===== src/rtl/mem_access.sv =====
// Load/store stage: drives the data bus for one access at a time and produces the writeback beat.
// Optional alignment trap: define MEM_ACCESS_ALIGN_CHECK_EN.
module mem_access #(
   parameter int TIMEOUT_CYC = 15
) (
   input  logic        clk,
   input  logic        rst,
   input  logic        mem_we,
   input  logic [4:0]  mem_waddr,
   input  logic [31:0] mem_wdata,
   input  logic [3:0]  mem_op,
   input  logic [31:0] mem_addr,
   input  logic [31:0] mem_sdata,
   output logic        dbus_req,
   output logic        dbus_we,
   output logic [31:0] dbus_addr,
   output logic [3:0]  dbus_be,
   output logic [31:0] dbus_wdata,
   input  logic [31:0] dbus_rdata,
   input  logic        dbus_ack,
   output logic        wb_we,
   output logic [4:0]  wb_waddr,
   output logic [31:0] wb_wdata,
   output logic        stall_req,
   output logic        excp_misalign,
   output logic        excp_buserr
);

   typedef enum logic {IDLE, BUSY} state_t;

   localparam logic [3:0] OP_LB = 4'd1, OP_LBU = 4'd2, OP_LH = 4'd3, OP_LHU = 4'd4,
                          OP_LW = 4'd5, OP_SB = 4'd6, OP_SH = 4'd7, OP_SW = 4'd8;

   state_t      state;
   logic [7:0]  cnt;
   logic [3:0]  op_q;
   logic [1:0]  off_q;
   logic        misalign_q;

   logic        is_load, is_store, is_ls, misalign, timeout;
   logic [3:0]  be_nxt;
   logic [31:0] wdata_nxt, load_res;
   logic [7:0]  rd_byte;
   logic [15:0] rd_half;

   // NOTE: every signal written in always_comb gets a default first so no latch is inferred.
   always_comb begin
      is_load   = (mem_op >= OP_LB) && (mem_op <= OP_LW);
      is_store  = (mem_op >= OP_SB) && (mem_op <= OP_SW);
      is_ls     = is_load || is_store;
      be_nxt    = 4'b1111;
      wdata_nxt = mem_sdata;
      case (mem_op)
         OP_SB: begin
            be_nxt    = 4'b0001 << mem_addr[1:0];
            wdata_nxt = {4{mem_sdata[7:0]}};
         end
         OP_SH: begin
            be_nxt    = mem_addr[1] ? 4'b1100 : 4'b0011;
            wdata_nxt = {2{mem_sdata[15:0]}};
         end
         default: ;
      endcase
`ifdef MEM_ACCESS_ALIGN_CHECK_EN
      misalign = ((mem_op == OP_LH || mem_op == OP_LHU || mem_op == OP_SH) && mem_addr[0]) ||
                 ((mem_op == OP_LW || mem_op == OP_SW) && (mem_addr[1:0] != 2'b00));
`else
      misalign = 1'b0;
`endif
   end

   // Lane extraction uses the offset and op latched at request time.
   always_comb begin
      rd_byte  = dbus_rdata[8*off_q +: 8];
      rd_half  = off_q[1] ? dbus_rdata[31:16] : dbus_rdata[15:0];
      load_res = dbus_rdata;
      case (op_q)
         OP_LB:   load_res = {{24{rd_byte[7]}}, rd_byte};
         OP_LBU:  load_res = {24'd0, rd_byte};
         OP_LH:   load_res = {{16{rd_half[15]}}, rd_half};
         OP_LHU:  load_res = {16'd0, rd_half};
         default: load_res = dbus_rdata;
      endcase
   end

   assign timeout   = (cnt == 8'(TIMEOUT_CYC - 1));
   assign stall_req = (state == IDLE && is_ls && !misalign) ||
                      (state == BUSY && !dbus_ack && !timeout);
   assign excp_misalign = misalign_q;

   // NOTE: sequential state uses non-blocking assignments only, so every flop sees pre-edge values.
   always_ff @(posedge clk or negedge rst) begin
      if (!rst) begin
         state       <= IDLE;
         cnt         <= '0;
         op_q        <= '0;
         off_q       <= '0;
         dbus_req    <= 1'b0;
         dbus_we     <= 1'b0;
         dbus_addr   <= '0;
         dbus_be     <= '0;
         dbus_wdata  <= '0;
         wb_we       <= 1'b0;
         wb_waddr    <= '0;
         wb_wdata    <= '0;
         misalign_q  <= 1'b0;
         excp_buserr <= 1'b0;
      end else begin
         misalign_q  <= 1'b0;
         excp_buserr <= 1'b0;
         case (state)
            IDLE: begin
               if (is_ls && misalign) begin
                  wb_we      <= 1'b0;
                  misalign_q <= 1'b1;
               end else if (is_ls) begin
                  dbus_req   <= 1'b1;
                  dbus_we    <= is_store;
                  dbus_addr  <= {mem_addr[31:2], 2'b00};
                  dbus_be    <= be_nxt;
                  dbus_wdata <= wdata_nxt;
                  op_q       <= mem_op;
                  off_q      <= mem_addr[1:0];
                  cnt        <= '0;
                  wb_we      <= 1'b0;
                  state      <= BUSY;
               end else begin
                  wb_we    <= mem_we;
                  wb_waddr <= mem_waddr;
                  wb_wdata <= mem_wdata;
               end
            end
            BUSY: begin
               // Ack takes priority over a timeout landing in the same cycle.
               if (dbus_ack) begin
                  wb_we    <= mem_we;
                  wb_waddr <= mem_waddr;
                  wb_wdata <= (op_q <= OP_LW) ? load_res : mem_wdata;
                  dbus_req <= 1'b0;
                  dbus_we  <= 1'b0;
                  state    <= IDLE;
               end else if (timeout) begin
                  excp_buserr <= 1'b1;
                  wb_we       <= 1'b0;
                  dbus_req    <= 1'b0;
                  dbus_we     <= 1'b0;
                  state       <= IDLE;
               end else begin
                  cnt <= cnt + 8'd1;
               end
            end
            default: state <= IDLE;
         endcase
      end
   end

endmodule


===== config.mk =====
export PLATFORM = ihp-sg13g2
export DESIGN_NAME = mem_access
export DESIGN_NICKNAME = d
export VERILOG_FILES = /design/src/rtl/mem_access.sv
export SDC_FILE = /design/constraint.sdc
export NUM_CORES = 1
export LEC_CHECK = 0
export ABC_AREA = 1
export ABC_CLOCK_PERIOD_IN_PS = 1500
export BUFFER_PORTS_ARGS = -buffer_cell sg13g2_buf_2
export CAP_MARGIN = 20
export CORE_MARGIN = 18
export CORE_UTILIZATION = 45
export CTS_BUF_LIST = sg13g2_buf_2
export DETAILED_ROUTE_END_ITERATION = 6
export PLACE_DENSITY_LB_ADDON = 0.08
export SLEW_MARGIN = 20
export SYNTH_ARGS = -nofsm -noshare
export SYNTH_HDL_FRONTEND = slang
export SYNTH_SLANG_ARGS = --single-unit

===== constraint.sdc =====
create_clock -name clk -period 1.5 [get_ports clk]
set_input_delay 0.375 -clock clk [delete_from_list [all_inputs] [get_ports clk]]
set_output_delay 0.375 -clock clk [all_outputs]
set_load 0.01 [all_outputs]

===== ihp-sg13g2_excerpts/config.mk =====
# Excerpt of ihp-sg13g2/config.mk
# A value set with ?= is a default, which the design's own settings replace.
export DONT_USE_CELLS += \
sg13g2_lgcp_1 \
sg13g2_sighold \
sg13g2_slgcp_1 \
sg13g2_dfrbp_2
export MIN_ROUTING_LAYER    ?= Metal2
export MAX_ROUTING_LAYER    ?= Metal5

===== ihp-sg13g2_excerpts/tech.lef =====
# Excerpt of ihp-sg13g2/lef/sg13g2_tech.lef
LAYER Metal2
  TYPE ROUTING ;
  DIRECTION VERTICAL ;
  PITCH 0.48 ;
  WIDTH 0.20 ;
END Metal2
LAYER Metal3
  TYPE ROUTING ;
  DIRECTION HORIZONTAL ;
  PITCH 0.42 ;
  WIDTH 0.20 ;
END Metal3
LAYER Metal4
  TYPE ROUTING ;
  DIRECTION VERTICAL ;
  PITCH 0.48 ;
  WIDTH 0.20 ;
END Metal4
LAYER Metal5
  TYPE ROUTING ;
  DIRECTION HORIZONTAL ;
  PITCH 0.42 ;
  WIDTH 0.20 ;
END Metal5
# Excerpt of ihp-sg13g2/lef/sg13g2_stdcell.lef
SITE CoreSite
  CLASS CORE ;
  SIZE 0.48 BY 3.78 ;
END CoreSite

===== ihp-sg13g2_excerpts/setRC.tcl =====
# Excerpt of ihp-sg13g2/setRC.tcl
# Resistance in kohm and capacitance in pF, per um of wire. Final timing uses extracted values instead.
set_layer_rc -layer Metal2 -resistance 2.53519E-03 -capacitance 1.69121E-04
set_layer_rc -layer Metal3 -resistance 1.54329E-03 -capacitance 1.82832E-04
set_layer_rc -layer Metal4 -resistance 6.31424E-04 -capacitance 1.66454E-04
set_layer_rc -layer Metal5 -resistance 6.84051E-04 -capacitance 8.57431E-05
set_wire_rc -signal -resistance 2.07259E-03 -capacitance 1.73072E-04
set_wire_rc -clock -resistance 2.48603E-03 -capacitance 1.44812E-04

===== ihp-sg13g2_excerpts/cells.lib =====
/* Parts of the Liberty data used for synthesis and timing (excerpt, values as in the source).
   Cells: for some kinds of gate, the type with the most total area after synthesis of run 1. Some
   cells of the worst setup path after layout of run 1 are included. Delay tables are given for some
   arcs of that path, cut to the rows and columns near its slews and loads. Other cells, attributes
   and tables are omitted. */
/* ihp-sg13g2/lib/sg13g2_stdcell_typ_1p20V_25C.lib */
library (sg13g2_stdcell_typ_1p20V_25C) {
  delay_model : table_lookup;
  capacitive_load_unit (1,pf);
  leakage_power_unit : "1pW";
  time_unit : "1ns";
  voltage_unit : "1V";
  nom_temperature : 25;
  nom_voltage : 1.2;
  operating_conditions (sg13g2_stdcell_typ_1p20V_25C) {
    process : 1;
    temperature : 25;
    voltage : 1.2;
  }
  lu_table_template (TIMING_DELAY_7x7ds1) {
    variable_1 : input_net_transition;
    variable_2 : total_output_net_capacitance;
  }
  cell (sg13g2_a21oi_1) {
    area : 9.072;
    cell_leakage_power : 114.477;
    pin (Y) {
      direction : "output";
      function : "!((A1*A2)+B1)";
    }
    pin (A1) {
      direction : "input";
      capacitance : 0.00301392;
    }
    pin (A2) {
      direction : "input";
      capacitance : 0.00304949;
    }
    pin (B1) {
      direction : "input";
      capacitance : 0.00287829;
    }
  }
  cell (sg13g2_buf_2) {
    area : 9.072;
    pin (X) {
      direction : "output";
      function : "A";
      timing () {
        related_pin : "A";
        timing_sense : positive_unate;
        timing_type : combinational;
        cell_fall (TIMING_DELAY_7x7ds1) {
          index_1 ("0.0186, 0.0966");
          index_2 ("0.001, 0.0468, 0.078");
          values ( \
            "0.0610477, 0.122568, 0.157706", \
            "0.0973287, 0.160149, 0.195372" \
          );
        }
      }
    }
    pin (A) {
      direction : "input";
      capacitance : 0.00261926;
    }
  }
  cell (sg13g2_buf_8) {
    area : 23.5872;
    cell_leakage_power : 692.69;
    pin (X) {
      direction : "output";
      function : "A";
    }
    pin (A) {
      direction : "input";
      capacitance : 0.00856578;
    }
  }
  cell (sg13g2_dfrbpq_1) {
    area : 48.9888;
    cell_leakage_power : 510.516;
    pin (Q) {
      direction : "output";
      function : "IQ";
      timing () {
        related_pin : "CLK";
        timing_sense : non_unate;
        timing_type : rising_edge;
        cell_rise (TIMING_DELAY_7x7ds1) {
          index_1 ("0.0186, 0.0966, 0.174");
          index_2 ("0.001, 0.0234");
          values ( \
            "0.156312, 0.221556", \
            "0.193883, 0.259702", \
            "0.219552, 0.28525" \
          );
        }
      }
    }
    pin (CLK) {
      direction : "input";
      capacitance : 0.00276968;
    }
    pin (D) {
      direction : "input";
      capacitance : 0.00141962;
    }
    pin (RESET_B) {
      direction : "input";
      capacitance : 0.00508666;
    }
    ff (IQ,IQN) {
      clear : "RESET_B'";
      clocked_on : "CLK";
      next_state : "D";
    }
  }
  cell (sg13g2_inv_1) {
    area : 5.4432;
    pin (Y) {
      direction : "output";
      function : "!(A)";
      timing () {
        related_pin : "A";
        timing_sense : negative_unate;
        timing_type : combinational;
        cell_rise (TIMING_DELAY_7x7ds1) {
          index_1 ("0.0186, 0.0966");
          index_2 ("0.001, 0.0234, 0.039");
          values ( \
            "0.0205647, 0.0848969, 0.128137", \
            "0.0398334, 0.127379, 0.172342" \
          );
        }
      }
    }
    pin (A) {
      direction : "input";
      capacitance : 0.00286745;
    }
  }
  cell (sg13g2_mux2_1) {
    area : 18.144;
    cell_leakage_power : 246.339;
    pin (X) {
      direction : "output";
      function : "(!S*A0)+(S*A1)";
    }
    pin (A0) {
      direction : "input";
      capacitance : 0.00278055;
    }
    pin (A1) {
      direction : "input";
      capacitance : 0.00288461;
    }
    pin (S) {
      direction : "input";
      capacitance : 0.00505031;
    }
  }
  cell (sg13g2_nand2_1) {
    area : 7.2576;
    cell_leakage_power : 81.2456;
    pin (Y) {
      direction : "output";
      function : "!(A*B)";
    }
    pin (A) {
      direction : "input";
      capacitance : 0.00288593;
    }
    pin (B) {
      direction : "input";
      capacitance : 0.00297812;
    }
  }
  cell (sg13g2_nand2_2) {
    area : 10.8864;
    pin (Y) {
      direction : "output";
      function : "!(A*B)";
      timing () {
        related_pin : "A";
        timing_sense : negative_unate;
        timing_type : combinational;
        cell_fall (TIMING_DELAY_7x7ds1) {
          index_1 ("0.0186, 0.0966");
          index_2 ("0.001, 0.0468");
          values ( \
            "0.027759, 0.128487", \
            "0.0486642, 0.169885" \
          );
        }
      }
      timing () {
        related_pin : "B";
        timing_sense : negative_unate;
        timing_type : combinational;
        cell_rise (TIMING_DELAY_7x7ds1) {
          index_1 ("0.0186, 0.0966");
          index_2 ("0.001, 0.0468");
          values ( \
            "0.0246127, 0.0903247", \
            "0.0487727, 0.133504" \
          );
        }
        cell_fall (TIMING_DELAY_7x7ds1) {
          index_1 ("0.0186, 0.0966, 0.174");
          index_2 ("0.001, 0.0468");
          values ( \
            "0.0335398, 0.133185", \
            "0.0573555, 0.170153", \
            "0.0707263, 0.201703" \
          );
        }
      }
    }
    pin (A) {
      direction : "input";
      capacitance : 0.00559162;
    }
    pin (B) {
      direction : "input";
      capacitance : 0.00571313;
    }
  }
  cell (sg13g2_nand4_1) {
    area : 10.8864;
    pin (Y) {
      direction : "output";
      function : "!(A*B*C*D)";
      timing () {
        related_pin : "C";
        timing_sense : negative_unate;
        timing_type : combinational;
        cell_fall (TIMING_DELAY_7x7ds1) {
          index_1 ("0.0186, 0.0966");
          index_2 ("0.001, 0.0234");
          values ( \
            "0.0791897, 0.257114", \
            "0.10484, 0.287102" \
          );
        }
      }
    }
    pin (A) {
      direction : "input";
      capacitance : 0.00287103;
    }
    pin (B) {
      direction : "input";
      capacitance : 0.00301034;
    }
    pin (C) {
      direction : "input";
      capacitance : 0.00302907;
    }
    pin (D) {
      direction : "input";
      capacitance : 0.00299934;
    }
  }
}

## Word-level counts from Yosys, hierarchy flattened

Cells that the tools add are included.

| word-level totals | value |
|---|---|
| word-level logic and storage cells | 80 |
| register bits | 122 |
| input bits | 141 |
| output and inout bits | 111 |

| operators by class | value |
|---|---|
| $add $sub $neg | 1 |
| eq/ne operators | 13 |
| bitwise gates (word level) | 1 |
| shift-type cells | 2 |
| reductions and logical operators | 13 |
| multiplexer cells | 32 |
| $lt $le $gt $ge | 5 |

Operators with widths:

| cell | number |
|---|---|
| case mux 32 bit (2 select lines) | 2 |
| case mux 32 bit (4 select lines) | 1 |
| 2-to-1 mux 32 bit | 3 |
| variable part select 32 x 6 -> 8 bit | 1 |
| 2-to-1 mux 8 bit | 3 |
| 2-to-1 mux 16 bit | 1 |
| case mux 8 bit (2 select lines) | 1 |
| equality test 4 x 3 -> 1 bit, second input constant | 3 |
| 2-to-1 mux 1 bit | 12 |
| 2-to-1 mux 5 bit | 2 |
| != test 2 bit, second input constant | 5 |
| case mux 5 bit (2 select lines) | 1 |
| adder 8 x 1 -> 8 bit, second input constant | 1 |
| equality test 4 x 2 -> 1 bit, second input constant | 2 |
| equality test 8 x 4 -> 1 bit, second input constant | 1 |
| <= comparator 4 x 3 -> 1 bit, second input constant | 2 |
| case mux 1 bit (2 select lines) | 4 |
| case mux 4 bit (2 select lines) | 1 |
| AND reduction 2 bit | 3 |
| logical AND 1 bit | 5 |
| equality test 4 x 1 -> 1 bit, second input constant | 1 |
| greater-or-equal comparator 4 x 1 -> 1 bit, second input constant | 1 |
| greater-or-equal comparator 4 x 3 -> 1 bit, second input constant | 1 |
| <= comparator 4 bit, second input constant | 1 |
| 7 further kinds | 9 |

## Logic depth before layout (Yosys ltp)

Gate-level depths: netlist of run 1.

| depth | value |
|---|---|
| word-level depth | 5 |
| depth in mapped cells | 12 |

## Worst setup path after synthesis of run 1

Ideal clock, no wire load.

| timing | value |
|---|---|
| path type | input to register |
| start | input mem_op[1] |
| end | register wb_waddr[0] |
| required time | 1378 ps |
| arrival | 1085 ps |
| stages on the path | 9 |
| setup time | 122 ps |
| slack | 293 ps |
| cells stage by stage | inv_1 > nand4_1 > nand2_2 > nand2_2 > buf_8 > nand2_2 > buf_8 > buf_16 > mux2_1 |

| on the way | value |
|---|---|
| cells in the longest elaborated chain, start to end | 5 |

Ends and longest elaborated chain:

| element | line | source |
|---|---|---|
| start: declaration | 11 | `input logic [3:0] mem_op,` |
| greater-or-equal comparator 4 x 1 -> 1 bit, or another cell as far along | 48 | `is_load = (mem_op >= OP_LB) && (mem_op <= OP_LW);` |
| logical AND 1 bit, on equally long branches | 48, 49 |  |
| logical OR 1 bit (*) | 50 | `is_ls = is_load \|\| is_store;` |
| != test 2 bit (no source line) (*) | -- |  |
| AND reduction 2 bit (no source line) (*) | -- |  |
| end signal: assignment | 129 | `wb_waddr <= mem_waddr;` |
| end signal: assignment | 137 | `wb_waddr <= mem_waddr;` |
| end: declaration | 22 | `output logic [4:0] wb_waddr,` |

Every way passes the cells marked *; elsewhere a longest branch is shown, timed or not.
A chain may end at the register's enable or synchronous reset.

## Worst setup path after layout of run 1

| timing | value |
|---|---|
| start | register cnt[2] |
| end | output stall_req |

| on the way | value |
|---|---|
| cells in the longest elaborated chain, start to end | 4 |

Ends and longest elaborated chain:

| element | line | source |
|---|---|---|
| start: declaration | 35 | `logic [7:0] cnt;` |
| start signal: assignment | 149 | `cnt <= cnt + 8'd1;` |
| equality test 8 x 4 -> 1 bit | 86 | `assign timeout = (cnt == 8'(TIMEOUT_CYC - 1));` |
| zero test 1 bit | 88 | `(state == BUSY && !dbus_ack && !timeout);` |
| logical AND 1 bit | 88 |  |
| logical OR 1 bit | 87 | `assign stall_req = (state == IDLE && is_ls && !misalign) \|\|` |
| end: declaration | 24 | `output logic stall_req,` |

No other way between the ends.

## Use of the excerpt's cells after synthesis of run 1

Cells by type:

| cell type | number | area of all instances (sq um) |
|---|---|---|
| dfrbpq_1 | 122 | 5976.6 |
| nand2_1 | 199 | 1444.3 |
| mux2_1 | 41 | 743.9 |
| a21oi_1 | 65 | 589.7 |
| nand2_2 | 40 | 435.5 |
| buf_8 | 18 | 424.6 |
| inv_1 | 65 | 353.8 |
| buf_2 | 8 | 72.6 |
| nand4_1 | 3 | 32.7 |
| types not in the excerpt (19) | 171 | 1746.7 |
| total | 732 | 11820.2 |

## Slew, load and delay along the final worst setup path of run 1

With extracted wires. A load is pins plus wire; the timer also models wire resistance, so a delay can differ from the table's value at that load.

| start of the path | value |
|---|---|
| path type | register to output |
| launch clock arrival | 0.4172 ns |

Arcs:

| cell type | timing arc | edge in and out | input wire delay (ns) | slew at the input (ns) | load capacitance (pF) | cell delay (ns) | arrival at the output (ns) |
|---|---|---|---|---|---|---|---|
| dfrbpq_1 | CLK -> Q | rise -> rise | 0.0000 | 0.0497 | 0.0158 | 0.2145 | 0.6317 |
| nand4_1 | C -> Y | rise -> fall | 0.0000 | 0.0723 | 0.0032 | 0.1148 | 0.7466 |
| inv_1 | A -> Y | fall -> rise | 0.0000 | 0.0778 | 0.0062 | 0.0543 | 0.8009 |
| nand2_2 | B -> Y | rise -> fall | 0.0000 | 0.0430 | 0.0129 | 0.0679 | 0.8688 |
| nand2_2 | B -> Y | fall -> rise | 0.0002 | 0.0657 | 0.0125 | 0.0585 | 0.9275 |
| nand2_2 | A -> Y | rise -> fall | 0.0002 | 0.0454 | 0.0090 | 0.0536 | 0.9812 |
| buf_2 | A -> X | fall -> fall | 0.0001 | 0.0448 | 0.0148 | 0.0918 | 1.0732 |

| end of the path | value |
|---|---|
| arrival | 1.0735 ns |
| required time | 1.1250 ns |
| slack | 0.0515 ns |

==> results of run 1 <==
-- state kept, by name (all words and copies together) (netlist names) --
register     count
dbus_wdata      32
wb_wdata        32
dbus_addr       30
cnt              8
wb_waddr         5
dbus_be          4
op_q             4
off_q            2
dbus_req         1
dbus_we          1
excp_buserr      1
state            1
wb_we            1
-- area by class of cell --
class | count | area [um^2] | area share, %
clock buffers | 49 | 444.5 | 3.027
multi-input cells | 496 | 4681 | 31.87
tie cells | 3 | 21.77 | 0.1482
flip-flops and latches | 122 | 5982 | 40.73
inverters | 70 | 406.4 | 2.767
clock inverters | 6 | 32.66 | 0.2224
repair buffers | 349 | 3119 | 21.24
-- metrics by stage --
| stage | hold slack [ns] | cell area [um^2] | setup TNS [ns] | worst slack (ns) |
|---|---|---|---|---|
| 2_1_floorplan | 0.2721 | 11840 | 0 | 0.2930 |
| 3_3_place_gp | 0.2772 | 14150 | 0 | 0.07017 |
| 3_5_place_dp | 0.2815 | 14150 | 0 | 0.009325 |
| 4_1_cts | 0.08812 | 14660 | 0 | 0.002008 |
| 5_1_grt | 0.04563 | 14690 | -0.09987 | -0.09987 |
| 6_report | 0.1133 | 14690 | 0 | 0.05149 |
-- timing repair --
item / CTS / global route
endpoints found under the setup margin: 1 / 1
hold buffers: 0 / 0
pin swaps: 2 / 2
setup buffers: 3 / 2
gates resized for setup: 3 / 4
-- layer usage --
metal / share of wire [%] / global-route usage, %
Metal4: 1.3 / 0
Metal5: 0 / 0
Metal2: 53 / 22.87
Metal3: 46 / 15.78
-- cells in the final DEF, fill, tap and decap left out, types with 2 or more instances in the layout --
cell	instances
nand3_1	24
a21oi_2	10
mux2_1	41
nor2b_1	15
a22oi_1	16
buf_4	5
nand4_1	3
buf_1	73
buf_2	316
dfrbpq_2	3
o21ai_1	35
inv_1	70
a21o_1	4
nor3_1	2
dfrbpq_1	119
nand2b_1	12
a21oi_1	65
inv_2	4
tielo	3
nand2_2	41
nand2_1	198
nor2_1	20
nor2_2	8
buf_8	4
-- logic make-up after synthesis --
kind of cell	count (synthesis)	synth area share, %
AO/OA/AOI/OAI	130	10.80
buffers and inverters	113	9.931
flip-flops	122	50.56
multiplexers	41	6.293
other	1	0.06140
AND/OR/NAND/NOR	325	22.35
-- power by group through the flow --
stage	clock network, uW	registers [uW]	logic, uW
detailed placement	0	5980	2820
global route	1710	5980	3100
CTS	1540	5920	2840
floorplan	0	6070	1590
global placement	0	5980	2800
finish	1520	5910	2800
-- worst register-to-register path, stage delays in order, from the launching register on --
cell and delay, ns:
dfrbpq_1 0.24, buf_1 0.17, buf_1 0.19, buf_1 0.19, nor2b_1 0.06, a21oi_1 0.06
nand2b_1 0.08, nand2_1 0.08, nand2_1 0.04, nand2_1 0.04
-- worst min path at each step --
stage	from	to	slack [ns]	cells after the start
CTS	mem_sdata[28]	dbus_wdata[28]	0.09	3
floorplan	cnt[6]	cnt[6]	0.27	2
finish	mem_sdata[28]	dbus_wdata[28]	0.11	3
global placement	dbus_wdata[21]	dbus_wdata[21]	0.28	2
detailed placement	wb_we	wb_we	0.28	2
global route	mem_sdata[28]	dbus_wdata[28]	0.05	3
-- synth_stat cells (all sizes together) --
| cell type | n | share of area [%] |
|---|---|---|
| a21o | 4 | 0.43 |
| tielo | 1 | 0.061 |
| nand3 | 24 | 1.8 |
| mux2 | 41 | 6.3 |
| nand2b | 12 | 0.92 |
| a21oi | 75 | 6.2 |
| dfrbpq | 122 | 51 |
| nand4 | 3 | 0.28 |
| and2 | 1 | 0.077 |
| nor2b | 15 | 1.2 |
| o21ai | 35 | 2.7 |
| nand2 | 239 | 16 |
| a22oi | 16 | 1.5 |
| nor3 | 2 | 0.15 |
| buf | 43 | 6.5 |
| inv | 70 | 3.4 |
| nor2 | 28 | 1.9 |
| nor4 | 1 | 0.092 |
==> qor.yml, run 1 <==
sta:
  worst_pin_slew_ns: 0.2208
  slew_headroom_pct: 91.19
  drv_fanout: 1
  finalSetupViolCount: 0
  fmax_mhz: 690.4
  hold_viol: 0
  fin_crit_sh_pct: 96.57
  grt_setup_unrepaired: "true"
  min_period_ns: 1.449
  maxSlewViolCount: 0
  fin_skew_ns: 0.02674
clocking:
  cts_sinks: 122
  cts_tree: "built"
  h-tree-depth: 5
  clockBufferDepth: 3
  clock_latency_ns: 0.44
  cts_made_buffers: 49
  cts.reportedPaths.clkPinSlew_ns: 0.05
  cts_root_buf: "buf_2"
yosys:
  ys_warn_count: 1
  yosys_register_bits: 122
  yosys.cell_types.count: 28
  syn-cell-area_um2: 11820
  synth-seq-area-share_pct: 50.56
  syn_inst: 732
  syn_avg_cell_area_um2: 16.15
detailed_routing:
  wl_metal2_um: 14890
  routedWlPerCell_um: 25.83
  drt_iter0_markers: 259
  vias_per_cell: 5.253
  drt_first_pass_iters: 4
  vias: 5752
  finalWirelength_um: 28280
  drc: 0
  wl_metal3_um: 13030
  wl_metal4_um: 358
  ant_nets: 0
power:
  total_power_uw: 10230
  internal_power_uw: 7529
  p_comb_share_pct: 27.4
  switching_share_pct: 26.37
  ir_drop_uv: 13080
  p_leak_uw: 0.7651
  clockPowerShare_pct: 14.8
  seq_power_share_pct: 57.8
  p_per_area_nw_per_um2: 696.3
  p_sw_uw: 2697
critical_path:
  slowest_stage: "dfrbpq_1"
  reg2reg_to: "wb_wdata[2]"
  cp.depth: 6
  path_delay_family: "simple AND/OR/NAND/NOR gates"
  crit_chain: "nand4_1 > inv_1 > nand2_2 > nand2_2 > nand2_2 > buf_2"
  worstSetupEndpoint: "stall_req"
  critical_path.startpoint: "cnt[2]"
  reg2reg_slack_ns: 0.23
  rr_worst_depth: 9
  cp.arrival_ns: 1.07
  end_kind: "output pin"
  cpPeakStageDelay_ns: 0.21
  path_class: "flop to output pin"
  crit_top_cell: "nand2_2"
  crit_buf_inv: 2
  cp-start-kind: "flop"
  worstPathRequired_ns: 1.12
  worstPathMaxFanout: 4
  r2r-start: "off_q[1]"
grt:
  grt_use_total_pct: 9.475
  grt_first_pass_wirelength_um: 42050
  grt_antenna_before_repair: 0
  grt_max_degree: 17
  grt_pass1_vias: 6115
  grt_overflow: 0
final_layout:
  utilization_pct: 57.19
  fin_nets: 1232
  drive_gt1_share_pct: 35.98
  fin_cells: 1095
  syn_to_final_growth_pct: 24.25
  fillers: 1481
  diodes: 0
outcome:
  violations: "max-fanout violations"
  status: "complete, but fails checks"
placed_design:
  place_congestion: 0.5406
  hpwl_um: 23160
  dp_cells: 1035
  port-buffer-count: 248
floorplanning:
  initial_core_util_pct: 46.03
  die_area_um2: 39230
  pin_count: 252
  rows: 42
  nWellTaps: 0
  die_w_um: 198.1
  die_h_um: 198.1
  core_um2: 25680
run:
  max_cap_violations: 0
min_path:
  min_path_type: "primary input to flop"
(Power assumes the default switching activity.)
==> run 2, diff against run 1 <==
Settings changed: ABC_AREA 1 to unset.
==> qor.yml, run 2 <==
outcome:
  status: "complete, but fails checks"
  violations: "max-fanout violations, negative setup slack"
grt:
  grt_first_pass_wirelength_um: 44280
  grt_use_total_pct: 10.08
  grt_antenna_before_repair: 0
  grt_overflow: 0
  grt_max_degree: 17
  grt_pass1_vias: 6231
clocking:
  cts_made_buffers: 49
  clock_latency_ns: 0.44
  h-tree-depth: 5
  cts_root_buf: "buf_2"
  postCtsHoldBufs: 0
  cts_sinks: 122
  cts_tree: "built"
  cts.reportedPaths.clkPinSlew_ns: 0.05
  clockBufferDepth: 3
critical_path:
  cp-start-kind: "flop"
  worstPathMaxFanout: 3
  path_class: "flop to output pin"
  r2r-start: "off_q[1]"
  rr_worst_depth: 5
  critical_path.startpoint: "cnt[6]"
  reg2reg_to: "wb_wdata[17]"
  reg2reg_slack_ns: 0.15
  end_kind: "output pin"
  cp.arrival_ns: 1.18
  worstSetupEndpoint: "stall_req"
  worstPathRequired_ns: 1.12
yosys:
  syn_avg_cell_area_um2: 18.44
  yosys_register_bits: 122
  yosysMostFrequentCell: "dfrbpq_1"
  synthXorXnorAreaFrac_pct: 0.3767
  synth-simple-area-share_pct: 16.04
  yosys.cell_types.count: 38
  ys_warn_count: 1
  syn_inst: 627
  synth-seq-area-share_pct: 51.70
  synth_flop_cell: "dfrbpq_1"
  yosys-top-cells-area: "dfrbpq_1 (52%), mux2_1 (9.7%), o21ai_1 (6.1%), a21oi_1 (4.1%), nand2_1 (3.8%)"
  synth_comb_area_leader: "simple AND/OR/NAND/NOR gates"
  muxShareOfSynthArea_pct: 10.23
  synthTopCellsByCount: "dfrbpq_1 (122), o21ai_1 (78), mux2_1 (62), nand2_1 (60), a21oi_1 (52)"
  synth_top_area_share_pct: 51.70
  syn-cell-area_um2: 11560
  yosysTopAreaCell: "dfrbpq_1"
  synth-compound-area-share_pct: 13.98
detailed_routing:
  finalWirelength_um: 29550
  wl_metal2_um: 15170
  ant_nets: 0
  drt_first_pass_iters: 5
  routedWlPerCell_um: 29.90
  drt_iter0_markers: 296
  drc: 0
  wl_metal4_um: 541
  vias_per_cell: 5.886
  wl_metal3_um: 13830
  vias: 5815
placed_design:
  place_congestion: 0.6087
  hpwl_um: 23780
  port-buffer-count: 248
  place_ws_ns: 0.01327
sta:
  drv_fanout: 1
  fin_crit_sh_pct: 103.6
  worst_pin_slew_ns: 0.3140
  hold_viol: 0
  fin_skew_ns: 0.01840
  tns_ns: -0.05416
  min_period_ns: 1.554
  grt_setup_unrepaired: "true"
  maxSlewViolCount: 0
  finalSetupViolCount: 1
  setup_ws_ns: -0.05416
  slew_headroom_pct: 87.48
  whs_ns: 0.1215
  fmax_mhz: 643.4
power:
  ir_drop_uv: 5491
  total_power_uw: 10640
  p_per_area_nw_per_um2: 730.3
  p_leak_uw: 0.7663
final_layout:
  drive_gt1_share_pct: 37.35
  diodes: 0
  syn_to_final_growth_pct: 25.96
  fin_nets: 1125
  layout_commonest_cell: "buf_2"
  reg.largest.list: "dbus_wdata: 32 flops, wb_wdata: 32 flops, dbus_addr: 30 flops"
  utilization_pct: 57.39
  layout_common_cells: "buf_2 (309), dfrbpq_1 (117), buf_1 (82), o21ai_1 (78), mux2_1 (62)"
  fillers: 1398
floorplanning:
  rows: 42
  pin_count: 252
  nWellTaps: 0
  die_h_um: 196.3
  initial_core_util_pct: 45.56
  core_um2: 25380
  die_area_um2: 38530
  die_w_um: 196.3
min_path:
  worstHoldStart: "dbus_ack"
  min_path_type: "primary input to flop"
run:
  max_cap_violations: 0
[run 2: cell types whose count changed after synthesis, sizes merged, moves of 7 or more]
cell,previous run,this run
buf,43,58
nand2,239,76
a21oi,75,53
nand4,3,12
nor3,2,21
nand3,24,17
a221oi,0,9
mux2,41,63
o21ai,35,78
and2,1,13
inv,70,11
[run 2: kinds of logic (layout without fill, tap and decap cells)]
group,after synthesis,count (layout)
and+or+nand+nor,202,202
other,1,3
buffers and inverters,69,428
DFF,122,122
AOI/OAI and AO/OA,166,166
xor gates and xnor gates,3,3
muxes,64,64
[run 2: power breakdown]
group          total (uW)  switching [uW]  internal, uW
clock network        1520             871           652
registers            6110             435          5680
logic                3000            1550          1450
[run 2: worst min-delay path by stage]
stage | to | slack (ns) | cells after the start
after floorplan | cnt[3] | 0.28 | 1
after global placement | dbus_wdata[29] | 0.27 | 2
after detailed placement | wb_wdata[4] | 0.28 | 2
after CTS | excp_buserr | 0.10 | 2
after global routing | excp_buserr | 0.05 | 2
final | excp_buserr | 0.12 | 2
[run 2: repair_timing]
item                                    CTS  global route
endpoints found under the setup margin    1             7
gates resized for setup                   7             1
gates cloned                              0             0
pin swaps                                 6             3
setup buffers                            12             1
[run 2: routing by layer]
metal   vias to the layer above  global-route usage, %  share of wire (%)
Metal1                     3013                      -                  -
Metal2                     2691                  24.53                 51
Metal3                      111                  16.66                 47
Metal4                        0                      0                1.8
Metal5                        -                      0                  0
[run 2: through the flow]
step / area, um^2 / instances
6_report: 14560 / 988
5_1_grt: 14560 / 988
4_1_cts: 14580 / 991
3_5_place_dp: 14010 / 924
3_3_place_gp: 14010 / 924
2_1_floorplan: 11580 / 629
[run 2: area by class of cell]
class	instances	area [um^2]	area share, %
clock buffers	49	444.5	3.053
tie cells	3	21.77	0.1495
repair buffers	362	3317	22.78
inverters	11	61.69	0.4236
clock inverters	6	32.66	0.2243
flip-flops and latches	122	5986	41.10
multi-input cells	435	4699	32.27
[run 2: critical path: stages, from the launching register on]
cell and delay (ns):
dfrbpq_2 0.20, nor4_2 0.14, nand4_1 0.18, a21oi_2 0.11
inv_2 0.04, buf_2 0.08
==> run 3, diff against run 2 <==
==> constraint.sdc (replaced) <==
create_clock -name clk -period 1.5 [get_ports clk]
set_input_delay 0.375 -clock clk [delete_from_list [all_inputs] [get_ports clk]]
set_output_delay 0.375 -clock clk [all_outputs]
set_load 0.02 [all_outputs]
==> qor.yml, run 3 (synthesis gave the netlist of run 2 again) <==
sta:
  worst_pin_slew_ns: 0.2893
  drv_fanout: 1
  tns_ns: -0.08946
  min_period_ns: 1.589
  finalSetupViolCount: 1
  maxSlewViolCount: 0
  hold_viol: 0
  setup_ws_ns: -0.08946
  slew_headroom_pct: 88.46
  grt_setup_unrepaired: "true"
  fmax_mhz: 629.1
  fin_skew_ns: 0.02398
  fin_crit_sh_pct: 106.0
detailed_routing:
  finalWirelength_um: 29390
  wl_metal3_um: 13560
  routedWlPerCell_um: 29.96
  wl_metal4_um: 568
  vias_per_cell: 5.907
  drt_iter0_markers: 295
  drc: 0
  ant_nets: 0
  vias: 5795
  drt_first_pass_iters: 4
  wl_metal2_um: 15250
power:
  p_sw_uw: 3156
  seq_power_share_pct: 55.8
  total_power_uw: 10960
  clockPowerShare_pct: 13.7
  switching_share_pct: 28.80
  p_leak_uw: 0.7634
  p_per_area_nw_per_um2: 754.5
  internal_power_uw: 7802
  p_comb_share_pct: 30.5
  ir_drop_uv: 8807
critical_path:
  worstPathMaxFanout: 2
  cp.arrival_ns: 1.21
  cp-start-kind: "flop"
  end_kind: "output pin"
  worstPathRequired_ns: 1.12
  slowest_stage: "dfrbpq_2"
  crit_buf_inv: 2
  crit_chain: "nor4_2 > nand4_1 > a21oi_2 > inv_2 > buf_8"
  path_delay_family: "simple AND/OR/NAND/NOR gates"
  cp.depth: 5
  cpPeakStageDelay_ns: 0.20
  rr_worst_depth: 5
  path_class: "flop to output pin"
clocking:
  cts.reportedPaths.clkPinSlew_ns: 0.06
  cts_tree: "built"
  clockBufferDepth: 3
  cts_root_buf: "buf_2"
  cts_sinks: 122
  cts_made_buffers: 49
  clock_latency_ns: 0.44
  h-tree-depth: 5
placed_design:
  place_congestion: 0.6059
  hpwl_um: 23780
  port-buffer-count: 248
final_layout:
  layout_common_cells: "buf_2 (320), dfrbpq_1 (118), o21ai_1 (78), buf_1 (67), mux2_1 (62)"
  reg.largest.list: "dbus_wdata: 32 flops, wb_wdata: 32 flops, dbus_addr: 30 flops"
  syn_to_final_growth_pct: 25.63
  fin_nets: 1118
  drive_gt1_share_pct: 38.23
  layout_commonest_cell: "buf_2"
  diodes: 0
outcome:
  status: "complete, but fails checks"
  violations: "max-fanout violations, negative setup slack"
floorplanning:
  die_area_um2: 38530
  nWellTaps: 0
  initial_core_util_pct: 45.56
  die_w_um: 196.3
  die_h_um: 196.3
  pin_count: 252
  rows: 42
  core_um2: 25380
grt:
  grt_first_pass_wirelength_um: 43840
  grt_overflow: 0
  grt_antenna_before_repair: 0
  grt_max_degree: 17
  grt_pass1_vias: 6177
  grt_use_total_pct: 9.944
run:
  max_cap_violations: 0
min_path:
  min_delay_path_depth: 3
  min_path_type: "primary input to flop"
run 3: stage by stage:
stage / worst slack [ns] / hold slack (ns) / instances / util [%] / instance area (um^2)
after floorplan: 0.007803 / 0.2831 / 629 / - / 11580
final: -0.08946 / 0.1329 / 981 / 57.24 / 14520
after CTS: -0.1191 / 0.1111 / 978 / 57.15 / 14500
after global routing: -0.2208 / 0.06086 / 981 / 57.24 / 14520
after global placement: 0.05655 / 0.2750 / 920 / 55.10 / 13980
after detailed placement: 0.02354 / 0.2763 / 920 / 55.10 / 13980
run 3: timing repair:
item / CTS / global route
pin swaps: 3 / 2
resized for setup: 5 / 0
hold buffers: 0 / 0
setup buffers: 3 / 3
endpoints found under the setup margin: 1 / 1
run 3: worst paths after layout:
kind / start / end / slack, ns
max in group asynchronous: rst / wb_waddr[2] / 0.88
worst max-delay path: cnt[7] / stall_req / -0.09
worst max register to register: off_q[1] / wb_wdata[7] / 0.17
min in group asynchronous: rst / dbus_wdata[17] / 0.18
worst min-delay path: dbus_rdata[18] / wb_wdata[18] / 0.13
worst min register to register: wb_wdata[1] / wb_wdata[1] / 0.29
run 3: per-layer routing:
metal   global-route usage [%]  vias up  part of all wire [%]
Metal5                       0        -                 0.010
Metal4                       0        2                   1.9
Metal3                   16.30      102                    46
Metal1                       -     2996                     -
Metal2                   24.38     2695                    52
run 3: tightest hold or removal path, cell delays in order:
cell     delay [ns]
buf_2          0.07
nand2_1        0.04
a22oi_1        0.06
run 3: cell type report:
cell class | instances | area [um^2]
fill | 1422 | 10850
sequential | 122 | 5984
multi-input combinational | 435 | 4697
timing repair buffer | 355 | 3282
clock buffer | 49 | 444.5
inverter | 11 | 61.69
clock inverter | 6 | 32.66
tie | 3 | 21.77
run 3: power by group through the flow:
stage	clock [uW]	combinational, uW	sequential [uW]
floorplan	0	1660	6540
global placement	0	3260	6160
detailed placement	0	3310	6180
CTS	1520	3340	6120
global route	1690	3610	6190
finish	1510	3340	6110
